## src/rtl/seg_pkg.sv

```systemverilog
// Shared types, constants and the hex font for the two-digit 7-segment scan driver.
package seg_pkg;

  typedef enum logic [1:0] {BLANK0, SHOW0, BLANK1, SHOW1} scan_state_t;

  typedef struct packed {
    logic [3:0] digit1;
    logic [3:0] digit0;
    logic       en1;
    logic       en0;
  } disp_cfg_t;

  localparam logic [6:0] SEG_OFF = 7'h7F;

  // Active-low segments, bit 6 = a ... bit 0 = g.
  function automatic logic [6:0] hex_to_seg(input logic [3:0] hex);
    logic [6:0] seg;
    case (hex)
      4'h0: seg = 7'h01;
      4'h1: seg = 7'h4F;
      4'h2: seg = 7'h12;
      4'h3: seg = 7'h06;
      4'h4: seg = 7'h4C;
      4'h5: seg = 7'h24;
      4'h6: seg = 7'h20;
      4'h7: seg = 7'h0F;
      4'h8: seg = 7'h00;
      4'h9: seg = 7'h04;
      4'hA: seg = 7'h08;
      4'hB: seg = 7'h60;
      4'hC: seg = 7'h31;
      4'hD: seg = 7'h42;
      4'hE: seg = 7'h30;
      default: seg = 7'h38;
    endcase
    return seg;
  endfunction

endpackage

```

## src/rtl/seg_hex_decoder.sv

```systemverilog
// Combinational hex-to-segment decoder shared by both digits.
module seg_hex_decoder
  import seg_pkg::*;
(
  input  logic [3:0] hex,
  output logic [6:0] seg
);

  assign seg = hex_to_seg(hex);

endmodule

```

## src/rtl/seven_seg_scan_driver.sv

```systemverilog
// Two-digit multiplexed 7-segment driver: BLANK0 -> SHOW0 -> BLANK1 -> SHOW1, with
// digit values latched into a shadow register and made active only at frame start.
module seven_seg_scan_driver
  import seg_pkg::*;
#(
  parameter int REFRESH_DIV  = 100000,
  parameter int BLANK_CYCLES = 1000
) (
  input  logic       clock,
  input  logic       reset_n,
  input  logic [3:0] digit0,
  input  logic [3:0] digit1,
  input  logic       en0,
  input  logic       en1,
  input  logic       load,
  output logic       a0,
  output logic       a1,
  output logic [6:0] cathode,
  output logic       frame_done
);

  localparam int MAX_LEN = (REFRESH_DIV > BLANK_CYCLES) ? REFRESH_DIV : BLANK_CYCLES;
  localparam int CW      = $clog2(MAX_LEN);
  localparam logic [CW-1:0] SHOW_LAST  = CW'(REFRESH_DIV - 1);
  localparam logic [CW-1:0] BLANK_LAST = CW'(BLANK_CYCLES - 1);

  if (REFRESH_DIV < 2 || BLANK_CYCLES < 1) begin : g_param_check
    $error("seven_seg_scan_driver: REFRESH_DIV must be >=2 and BLANK_CYCLES >=1");
  end

  scan_state_t state, state_nxt;
  logic [CW-1:0] cnt, cnt_nxt;
  disp_cfg_t shadow, shadow_nxt, active, active_nxt, load_cfg;
  logic at_end, lit0, lit1;
  logic [3:0] dec_hex;
  logic [6:0] dec_seg;

  seg_hex_decoder u_dec (
    .hex (dec_hex),
    .seg (dec_seg)
  );

  // Outputs are computed from next-state values so they change on the same edge as state.
  always_comb begin
    at_end = (state == SHOW0 || state == SHOW1) ? (cnt == SHOW_LAST) : (cnt == BLANK_LAST);
    cnt_nxt = at_end ? '0 : cnt + CW'(1);
    state_nxt = state;
    if (at_end) begin
      case (state)
        BLANK0:  state_nxt = SHOW0;
        SHOW0:   state_nxt = BLANK1;
        BLANK1:  state_nxt = SHOW1;
        default: state_nxt = BLANK0;
      endcase
    end
    load_cfg   = {digit1, digit0, en1, en0};
    shadow_nxt = load ? load_cfg : shadow;
    active_nxt = (at_end && state == SHOW1) ? shadow_nxt : active;
    lit0       = (state_nxt == SHOW0) && active_nxt.en0;
    lit1       = (state_nxt == SHOW1) && active_nxt.en1;
    dec_hex    = (state_nxt == SHOW1) ? active_nxt.digit1 : active_nxt.digit0;
  end

  always_ff @(posedge clock) begin
    if (!reset_n) begin
      state      <= BLANK0;
      cnt        <= '0;
      shadow     <= '0;
      active     <= '0;
      a0         <= 1'b1;
      a1         <= 1'b1;
      cathode    <= SEG_OFF;
      frame_done <= 1'b0;
    end else begin
      state      <= state_nxt;
      cnt        <= cnt_nxt;
      shadow     <= shadow_nxt;
      active     <= active_nxt;
      a0         <= !lit0;
      a1         <= !lit1;
      cathode    <= (lit0 || lit1) ? dec_seg : SEG_OFF;
      frame_done <= (state_nxt == SHOW1) && (cnt_nxt == SHOW_LAST);
    end
  end

endmodule

```

## config.mk

```make
export PLATFORM = asap7
export DESIGN_NAME = seven_seg_scan_driver
export DESIGN_NICKNAME = d
export VERILOG_FILES = /design/src/rtl/seg_pkg.sv /design/src/rtl/seg_hex_decoder.sv /design/src/rtl/seven_seg_scan_driver.sv
export SDC_FILE = /design/constraint.sdc
export NUM_CORES = 1
export LEC_CHECK = 0
export BUFFER_PORTS_ARGS = -buffer_cell BUFx2_ASAP7_75t_R
export CAP_MARGIN = 20
export CELL_PAD_IN_SITES_DETAIL_PLACEMENT = 0
export CELL_PAD_IN_SITES_GLOBAL_PLACEMENT = 2
export CORE_MARGIN = 1.5
export CORE_UTILIZATION = 39
export CORNER = BC
export CTS_CLUSTER_DIAMETER = 15
export DETAILED_ROUTE_END_ITERATION = 10
export PLACE_DENSITY = 0.89
export SLEW_MARGIN = 20
export SYNTH_ARGS = -nofsm -noshare
export SYNTH_HDL_FRONTEND = slang
export SYNTH_SLANG_ARGS = --single-unit
export TNS_END_PERCENT = 50
```

## constraint.sdc

```tcl
# times in ps, capacitances in fF
create_clock -name clock -period 315 [get_ports clock]
set_clock_uncertainty 10 [all_clocks]
set_input_delay 31.5 -clock clock [delete_from_list [all_inputs] [get_ports clock]]
set_output_delay 31.5 -clock clock [all_outputs]
set_load 1 [all_outputs]
```

==> results of run 1 <==
[cell usage in the layout (no fill, tap or decap), types with 10 or more instances in the layout]
master	n
AND2x2	22
AND3x1	14
AO21x1	12
BUFx2	30
BUFx3	12
DFFHQNx1	49
INVx1	27
NAND2x1	29
NOR2x1	16
OA211x2	11
OAI21x1	12
OR3x1	20
OR4x1	10
[through the flow]
step / hold slack (ps) / util (%)
2_1_floorplan: 28.4 / -
3_3_place_gp: 38.0 / 45.1
3_5_place_dp: 38.5 / 45.1
4_1_cts: 0.0115 / 46.2
5_1_grt: 0.390 / 46.5
6_report: 1.42 / 46.5
[what timing repair did]
item,4_1_cts,5_1_grt
hold buffers,0,3
endpoints found under the setup margin,0,0
hold endpoints to repair,0,3
[worst max-delay path, delay by kind of cell (launching register included)]
kind | cells | cell delay, ps
and+or+nand+nor | 4 | 112
buffers and inverters | 1 | 25
DFF | 1 | 56
AOI/OAI and AO/OA | 4 | 90
[state kept, by name, summed over array words and instances, names as in the netlist]
name and cells:
active 10, a1 1, cnt 17, state 2, cathode 7, shadow 10, a0 1, frame_done 1
[metal layers]
layer | global-route usage (%) | part of all wire [%]
M7 | 0 | 0
M6 | 0 | 0
M5 | 0.933 | 1.7
M4 | 1.94 | 8.0
M3 | 8.27 | 46
M2 | 10.4 | 44
[cell families after synthesis]
logic type      count (synthesis)  synth area share (%)
simple gates                  127                  32.7
compound gates                 50                  16.4
flops                          49                  40.1
buf+inv                        42                  6.38
xor+xnor                        9                  4.09
fa+ha+maj                       1                 0.368
[area by class of cell]
type	instances	area (um2)
fillers	451	46.7
flip-flops and latches	49	14.3
well taps	68	1.98
multi-input cells	187	19.1
clock inverters	2	0.175
clock buffers	6	0.802
repair buffers	38	3.02
inverters	27	1.18
[power by group through the flow]
| stage | clock network [mW] | logic (mW) | registers [mW] |
|---|---|---|---|
| after floorplan | 0 | 0.0189 | 0.250 |
| after global placement | 0 | 0.0235 | 0.250 |
| after detailed placement | 0 | 0.0235 | 0.250 |
| after CTS | 0.156 | 0.0236 | 0.241 |
| after global routing | 0.162 | 0.0255 | 0.241 |
| final | 0.152 | 0.0243 | 0.241 |
[worst min-delay path by stage]
stage / cells past startpoint / slack (ps) / from / endpoint
2_1_floorplan: 2 / 28 / reset_n / state[0]
5_1_grt: 4 / 0.4 / digit0[2] / shadow[4]
3_5_place_dp: 2 / 39 / shadow[2] / shadow[2]
3_3_place_gp: 2 / 38 / cnt[11] / cnt[11]
4_1_cts: 3 / 0.01 / digit1[2] / shadow[8]
6_report: 3 / 1 / en1 / shadow[1]
[synth_stat cells]
master | count | area (um2)
OA211x2 | 11 | 1.28
AO21x1 | 12 | 1.05
AO221x1 | 5 | 0.729
AND2x2 | 22 | 1.92
OR3x1 | 20 | 1.75
XNOR2x2 | 5 | 0.802
OA21x2 | 4 | 0.408
NAND3x1 | 1 | 0.160
AND4x1 | 1 | 0.102
AND3x1 | 14 | 1.22
AO33x2 | 1 | 0.146
XNOR2x1 | 1 | 0.175
OR2x2 | 6 | 0.525
OR5x1 | 6 | 0.700
AND2x4 | 1 | 0.146
OR2x6 | 1 | 0.175
INVx1 | 27 | 1.18
OA222x2 | 4 | 0.700
DFFHQNx1 | 49 | 14.3
OAI21x1 | 12 | 1.40
MAJx2 | 1 | 0.131
OR4x1 | 10 | 1.02
NAND2x1 | 29 | 2.54
BUFx2 | 15 | 1.09
NOR2x1 | 16 | 1.40
AOI21x1 | 1 | 0.117
XOR2x2 | 3 | 0.481
==> impl_metrics.ini, run 1 <==
[critical_path]
crit_required_ps = 339
cpMostUsedCell = AO221x1
max_stage_delay_ps = 56
crit_end = cathode[5]
cp-end-kind = flip-flop
path_max_fanout = 9
critPathKind = flip-flop to flip-flop
rrSetupSlack_ps = 11
timing.rr.end = cathode[5]
critical_path.cell_chain = OR3x1 > OR5x1 > AO221x1 > BUFx3 > OA222x2 > NAND2x1 > AND2x2 > AO21x1 > AO221x1
slowest_stage = DFFHQNx1
start_kind = flip-flop
rr_worst_depth = 9
cp.arrival_ps = 328
r2r-start = cnt[0]
crit_start = cnt[0]

[power]
power_mw = 0.417
ir_drop_mv = 2.53
p_switching_mw = 0.0980
powerDensity_nw_per_um2 = 10300
leakage_nw = 27.0
seq_power_share_pct = 57.7
switching_share_pct = 23.5
comb_power_share_pct = 5.8
p_int_mw = 0.319
pwr-share-clk_pct = 36.5

[final_layout]
post_route_cells_drive_above_1_share_pct = 34.0
n_antenna_cell = 0
fin_nets = 321
syn_to_final_growth_pct = 13.7
fin_area_um2 = 40.5
stdcell_count = 377

[clocking]
path_clk_slew_ps = 39
clk_latency_ps = 44
clkSinkCount = 49
postCtsSetupRepairBufs = 0
root_buffer = BUFx2
h-tree-depth = 2
cts_resized = 0
cts_tree = built
clk_path_buf_depth = 2
cts_buffers = 5

[detailed_routing]
vias = 2369
routed_wl_um = 577
drc = 0
drtIter0Drc = 83
dr_wl_m4_um = 46
avgRoutedWirePerCell_um = 1.53
drt-m2-wl_um = 254
via_per_inst = 6.28
first_pass_iters = 3
antenna_left = 0
wl_m3_um = 264

[synth]
yosysWarnings = 1
ys_ff_latch = 49
netlist_instances = 278
ys_types = 27
netlist_area_um2 = 35.6
seq_area_frac_synth_pct = 40.1
syn_nets = 291
syn_avg_cell_area_um2 = 0.128

[placed_design]
place_hpwl_um = 437
postPlaceCellArea_um2 = 39.3
port_buffers = 22
place_inst = 366
pre_cts_ws_ps = 14.5
gp_congestion = 0.519

[timing]
layout_min_cycle_time_ps = 304
rsz0062_at_grt = no
hold_violations = 0
worstMarginPinSlew_ps = 95.8
relSlewSlack_pct = 70.1
final_max_slew_viol_count = 0
setup_viol = 0
min_period_over_period_pct = 96.4
setup_slack_ps = 11.2
setup_tns_ps = 0
fmax_mhz = 3290

[floorplanning]
initial_utilization_pct = 40.9
fp.dieArea_um2 = 158
row_count = 34
num_io_pins = 23
die_h_um = 12.6
die_w_um = 12.6
core-area_um2 = 87.2

[global_routing]
track_usage_pct = 4.43
grt_pass1_wl_um = 978
grt.overflow.total = 0
grt_max_degree = 34
grt_pass1_vias = 2187

[run_status]
status = finished clean

[hold_path]
min_path_type = input port to flip-flop

[flow_run]
drv_cap = 0
Power figures use the tool's default switching activity.
==> inputs of run 2 (changes only) <==
--- a/config.mk
+++ b/config.mk
@@ -9,7 +9,6 @@
 export CAP_MARGIN = 20
 export CELL_PAD_IN_SITES_DETAIL_PLACEMENT = 0
 export CELL_PAD_IN_SITES_GLOBAL_PLACEMENT = 2
-export CORE_MARGIN = 1.5
 export CORE_UTILIZATION = 39
 export CORNER = BC
 export CTS_CLUSTER_DIAMETER = 15
==> impl_metrics.ini, run 2 (synthesized netlist as in run 1, its figures left out) <==
[run_status]
status = finished clean

[final_layout]
post_route_cells_drive_above_1_share_pct = 34.6
final_common_cell = DFFHQNx1
fin_area_um2 = 40.6
layout_common_cells = 49 x DFFHQNx1, 34 x BUFx2, 29 x NAND2x1, 27 x INVx1, 22 x AND2x2
largest_reg_flops = 17
stdcell_count = 382
n_antenna_cell = 0
regMostFlops = cnt
top_regs = cnt (17), active (10), shadow (10)
syn_to_final_growth_pct = 14.0
fin_nets = 324

[detailed_routing]
wl_m3_um = 261
via_per_inst = 6.18
drt-m2-wl_um = 260
dr_wl_m4_um = 35
drtIter0Drc = 35
drc = 0
first_pass_iters = 4
routed_wl_um = 566
vias = 2360
antenna_left = 0
avgRoutedWirePerCell_um = 1.48

[placed_design]
port_buffers = 22
gp_congestion = 0.532
postPlaceCellArea_um2 = 39.2
place_hpwl_um = 417
place_inst = 367

[critical_path]
cp.arrival_ps = 329
path_max_fanout = 11
start_kind = flip-flop
max_stage_delay_ps = 53
path_delay_family = simple AND/OR/NAND/NOR gates
slowest_stage = DFFHQNx1
cp-end-kind = flip-flop
cp.buffers_inverters = 0
critPathKind = flip-flop to flip-flop
cp.depth = 8
crit_required_ps = 341
rr_worst_depth = 8
cpMostUsedCell = OR3x1
critical_path.cell_chain = OR3x1 > OR5x1 > AO221x1 > OA222x2 > NAND2x1 > XNOR2x2 > AND3x1 > OR3x1

[clocking]
clk_latency_ps = 45
clk_path_buf_depth = 2
root_buffer = BUFx2
h-tree-depth = 2
clkSinkCount = 49
cts_tree = built
cts_resized = 0
cts_buffers = 5
path_clk_slew_ps = 39

[timing]
relSlewSlack_pct = 70.5
hold_ws_ps = 1.70
min_period_over_period_pct = 96.0
hold_violations = 0
layout_min_cycle_time_ps = 302
setup_tns_ps = 0
final_max_slew_viol_count = 0
fmax_mhz = 3310
setup_viol = 0
worstMarginPinSlew_ps = 94.5
rsz0062_at_grt = no

[floorplanning]
core-area_um2 = 89.8
die_w_um = 11.6
num_io_pins = 23
fp.dieArea_um2 = 134
initial_utilization_pct = 39.7
row_count = 35
die_h_um = 11.6

[hold_path]
min_path_cells = 4
min_path_type = input port to flip-flop

[flow_run]
drv_cap = 0

[power]
switching_share_pct = 26.7
powerDensity_nw_per_um2 = 9470
ir_drop_mv = 3.23
pwr-share-clk_pct = 30.7
leakage_nw = 26.4
power_mw = 0.385
seq_power_share_pct = 62.5
p_int_mw = 0.282
p_switching_mw = 0.103
comb_power_share_pct = 6.9

[global_routing]
grt_max_degree = 34
track_usage_pct = 5.25
grt_pass1_vias = 2211
grt.overflow.total = 0
grt_pass1_wl_um = 956
[run 2: cell count changes in the layout (fill, tap and decap cells not counted)]
cell	previous run	this run
CKINVDCx5p33	0	1
INVx6	0	1
BUFx24	1	0
BUFx2	30	34
INVx5	1	0
BUFx6f	1	0
[run 2: area by class of cell]
class | instances | area [um2]
Clock inverter | 3 | 0.510
Inverter | 27 | 1.18
Sequential cell | 49 | 14.3
Clock buffer | 5 | 0.365
Timing Repair Buffer | 41 | 3.16
Tap cell | 70 | 2.04
Multi-Input combinational cell | 187 | 19.1
Fill cell | 475 | 49.2
[run 2: through the flow]
stage / utilization, % / setup WS (ps)
after global routing: 45.2 / 1.65
after detailed placement: 43.7 / 11.8
after global placement: 43.7 / 16.5
after floorplan: - / 17.5
final: 45.2 / 12.6
after CTS: 44.8 / 11.6
[run 2: routing by layer]
| metal | vias to the layer above | GRT usage [%] | part of all wire, % |
|---|---|---|---|
| M1 | 1017 | - | - |
| M2 | 1243 | 12.7 | 46 |
| M3 | 89 | 9.96 | 46 |
| M4 | 11 | 1.78 | 6.2 |
| M5 | 0 | 1.23 | 1.4 |
| M6 | 0 | 0 | 0 |
| M7 | - | 0 | 0 |
[run 2: path summary, 6_finish.rpt]
check	from	slack, ps	end
setup / recovery	cnt[1]	13	cathode[3]
hold / removal	digit0[2]	2	shadow[4]
setup reg to reg	cnt[1]	13	cathode[3]
hold reg to reg	active[1]	40	a1
[run 2: what timing repair did]
action / 4_1_cts / 5_1_grt
hold endpoints to repair: 2 / 5
setup buffers: 0 / 0
hold buffers: 2 / 5
[run 2: tightest hold or removal path: cells and delay by family]
kind	cells	cell delay, ps
AO/OA/AOI/OAI	1	6
buffers and inverters	1	11
AND/OR/NAND/NOR	2	22
[run 2: power groups by stage]
| stage | registers, mW | clock network (mW) | logic [mW] |
|---|---|---|---|
| after global routing | 0.241 | 0.128 | 0.0276 |
| after CTS | 0.240 | 0.122 | 0.0251 |
| after detailed placement | 0.249 | 0 | 0.0244 |
| after floorplan | 0.250 | 0 | 0.0189 |
| after global placement | 0.249 | 0 | 0.0244 |
| final | 0.240 | 0.118 | 0.0264 |
==> inputs of run 3 (changes only) <==
--- a/config.mk
+++ b/config.mk
@@ -14,8 +14,8 @@
 export CTS_CLUSTER_DIAMETER = 15
 export DETAILED_ROUTE_END_ITERATION = 10
 export PLACE_DENSITY = 0.89
+export REMOVE_ABC_BUFFERS = 1
 export SLEW_MARGIN = 20
 export SYNTH_ARGS = -nofsm -noshare
 export SYNTH_HDL_FRONTEND = slang
 export SYNTH_SLANG_ARGS = --single-unit
-export TNS_END_PERCENT = 50
==> impl_metrics.ini, run 3 (synthesized netlist as in run 1, its figures left out) <==
[power]
leakage_nw = 26.0
seq_power_share_pct = 62.6
switching_share_pct = 23.1
power_mw = 0.384
p_switching_mw = 0.0887
comb_power_share_pct = 6.3
ir_drop_mv = 3.95
powerDensity_nw_per_um2 = 9630
pwr-share-clk_pct = 31.1
p_int_mw = 0.295

[global_routing]
track_usage_pct = 5.04
grt_pass1_wl_um = 917
grt_max_degree = 34
grt_pass1_vias = 2162
grt.overflow.total = 0

[flow_run]
drv_cap = 0

[clocking]
h-tree-depth = 2
ctsHoldBuffers = 0
clkSinkCount = 49
path_clk_slew_ps = 34
root_buffer = BUFx2
cts_tree = built
cts_resized = 0
clk_path_buf_depth = 2
clk_latency_ps = 42
postCtsSetupRepairBufs = 0
cts_buffers = 5

[final_layout]
layout_common_cells = 49 x DFFHQNx1, 29 x NAND2x1, 27 x INVx1, 27 x BUFx2, 22 x AND2x2
regMostFlops = cnt
post_route_cells_drive_above_1_share_pct = 32.7
fin_nets = 316
n_antenna_cell = 0
top_regs = cnt (17), active (10), shadow (10)
syn_to_final_growth_pct = 11.7
largest_reg_flops = 17
final_common_cell = DFFHQNx1

[critical_path]
rrSetupSlack_ps = 20
r2r-start = cnt[1]
crit_start = cnt[1]
cp-end-kind = flip-flop
path_delay_family = simple AND/OR/NAND/NOR gates
start_kind = flip-flop
cp.buffers_inverters = 1
critPathKind = flip-flop to flip-flop
critical_path.cell_chain = OR3x1 > OR5x1 > AO221x1 > BUFx3 > OA222x2 > AND2x2 > AND2x2 > AO21x1 > AO221x1
max_stage_delay_ps = 52
crit_required_ps = 346
slowest_stage = DFFHQNx1
cp.arrival_ps = 326
path_max_fanout = 10

[timing]
layout_min_cycle_time_ps = 295
hold_ws_ps = 1.99
worstMarginPinSlew_ps = 90.5
fmax_mhz = 3390
setup_viol = 0
relSlewSlack_pct = 71.7
rsz0062_at_grt = no
min_period_over_period_pct = 93.7
final_max_slew_viol_count = 0
hold_violations = 0

[floorplanning]
core-area_um2 = 89.8
die_h_um = 11.6
initial_utilization_pct = 39.7
num_io_pins = 23
row_count = 35
die_w_um = 11.6
fp.dieArea_um2 = 134

[detailed_routing]
avgRoutedWirePerCell_um = 1.46
first_pass_iters = 3
antenna_left = 0
vias = 2361
drc = 0
routed_wl_um = 546
via_per_inst = 6.33
drtIter0Drc = 62

[placed_design]
place_hpwl_um = 403
gp_congestion = 0.536
port_buffers = 22

[run_status]
status = finished clean

[hold_path]
min_path_type = input port to flip-flop
min_from = en0
## run 3: worst paths after layout
| kind | end | depth (start not counted) |
|---|---|---|
| worst min-delay path | shadow[0] | 3 |
| worst max-delay path | cathode[5] | 9 |
| worst min register to register | shadow[3] | 2 |
| worst max register to register | cathode[5] | 9 |
## run 3: through the flow
step                      setup TNS [ps]  utilization (%)  cell area, um2  setup slack (ps)  instances
final                                  0             44.4            39.8              19.9        373
after global routing                   0             44.4            39.8              11.7        373
after CTS                              0             44.4            39.8              21.2        373
after detailed placement               0             43.6            39.2              19.2        366
after global placement                 0             43.6            39.2              23.4        366
after floorplan                     -312                -            34.6             -35.1        263
## run 3: layer usage
metal  vias to the layer above  global-route usage, %  wire (um)  part of all wire [%]
M6                           0                      0          0                     0
M1                        1000                      -          -                     -
M2                        1260                   11.9        238                    44
M3                          90                   9.66        253                    46
M5                           0                   1.20         10                   1.8
M7                           -                      0          0                     0
M4                          11                   1.90         44                   8.1
## run 3: area by class of cell
type	count	area [um2]
fillers	464	50.0
clock buffers	6	0.598
multi-input cells	187	19.1
inverters	27	1.18
repair buffers	33	2.57
clock inverters	1	0.0729
flip-flops and latches	49	14.3
well taps	70	2.04
## run 3: worst reg2reg max path: cells and delay by family, from the launching register on
| kind | cells | stage delay, ps |
|---|---|---|
| and+or+nand+nor | 4 | 115 |
| AOI/OAI and AO/OA | 4 | 93 |
| DFF | 1 | 52 |
| buffers and inverters | 1 | 25 |
## run 3: power by group through the flow
| stage | Sequential (mW) | Combinational [mW] | Clock, mW |
|---|---|---|---|
| floorplan | 0.250 | 0.0139 | 0 |
| global placement | 0.249 | 0.0242 | 0 |
| detailed placement | 0.249 | 0.0242 | 0 |
| CTS | 0.240 | 0.0242 | 0.125 |
| global route | 0.241 | 0.0254 | 0.129 |
| finish | 0.240 | 0.0241 | 0.119 |
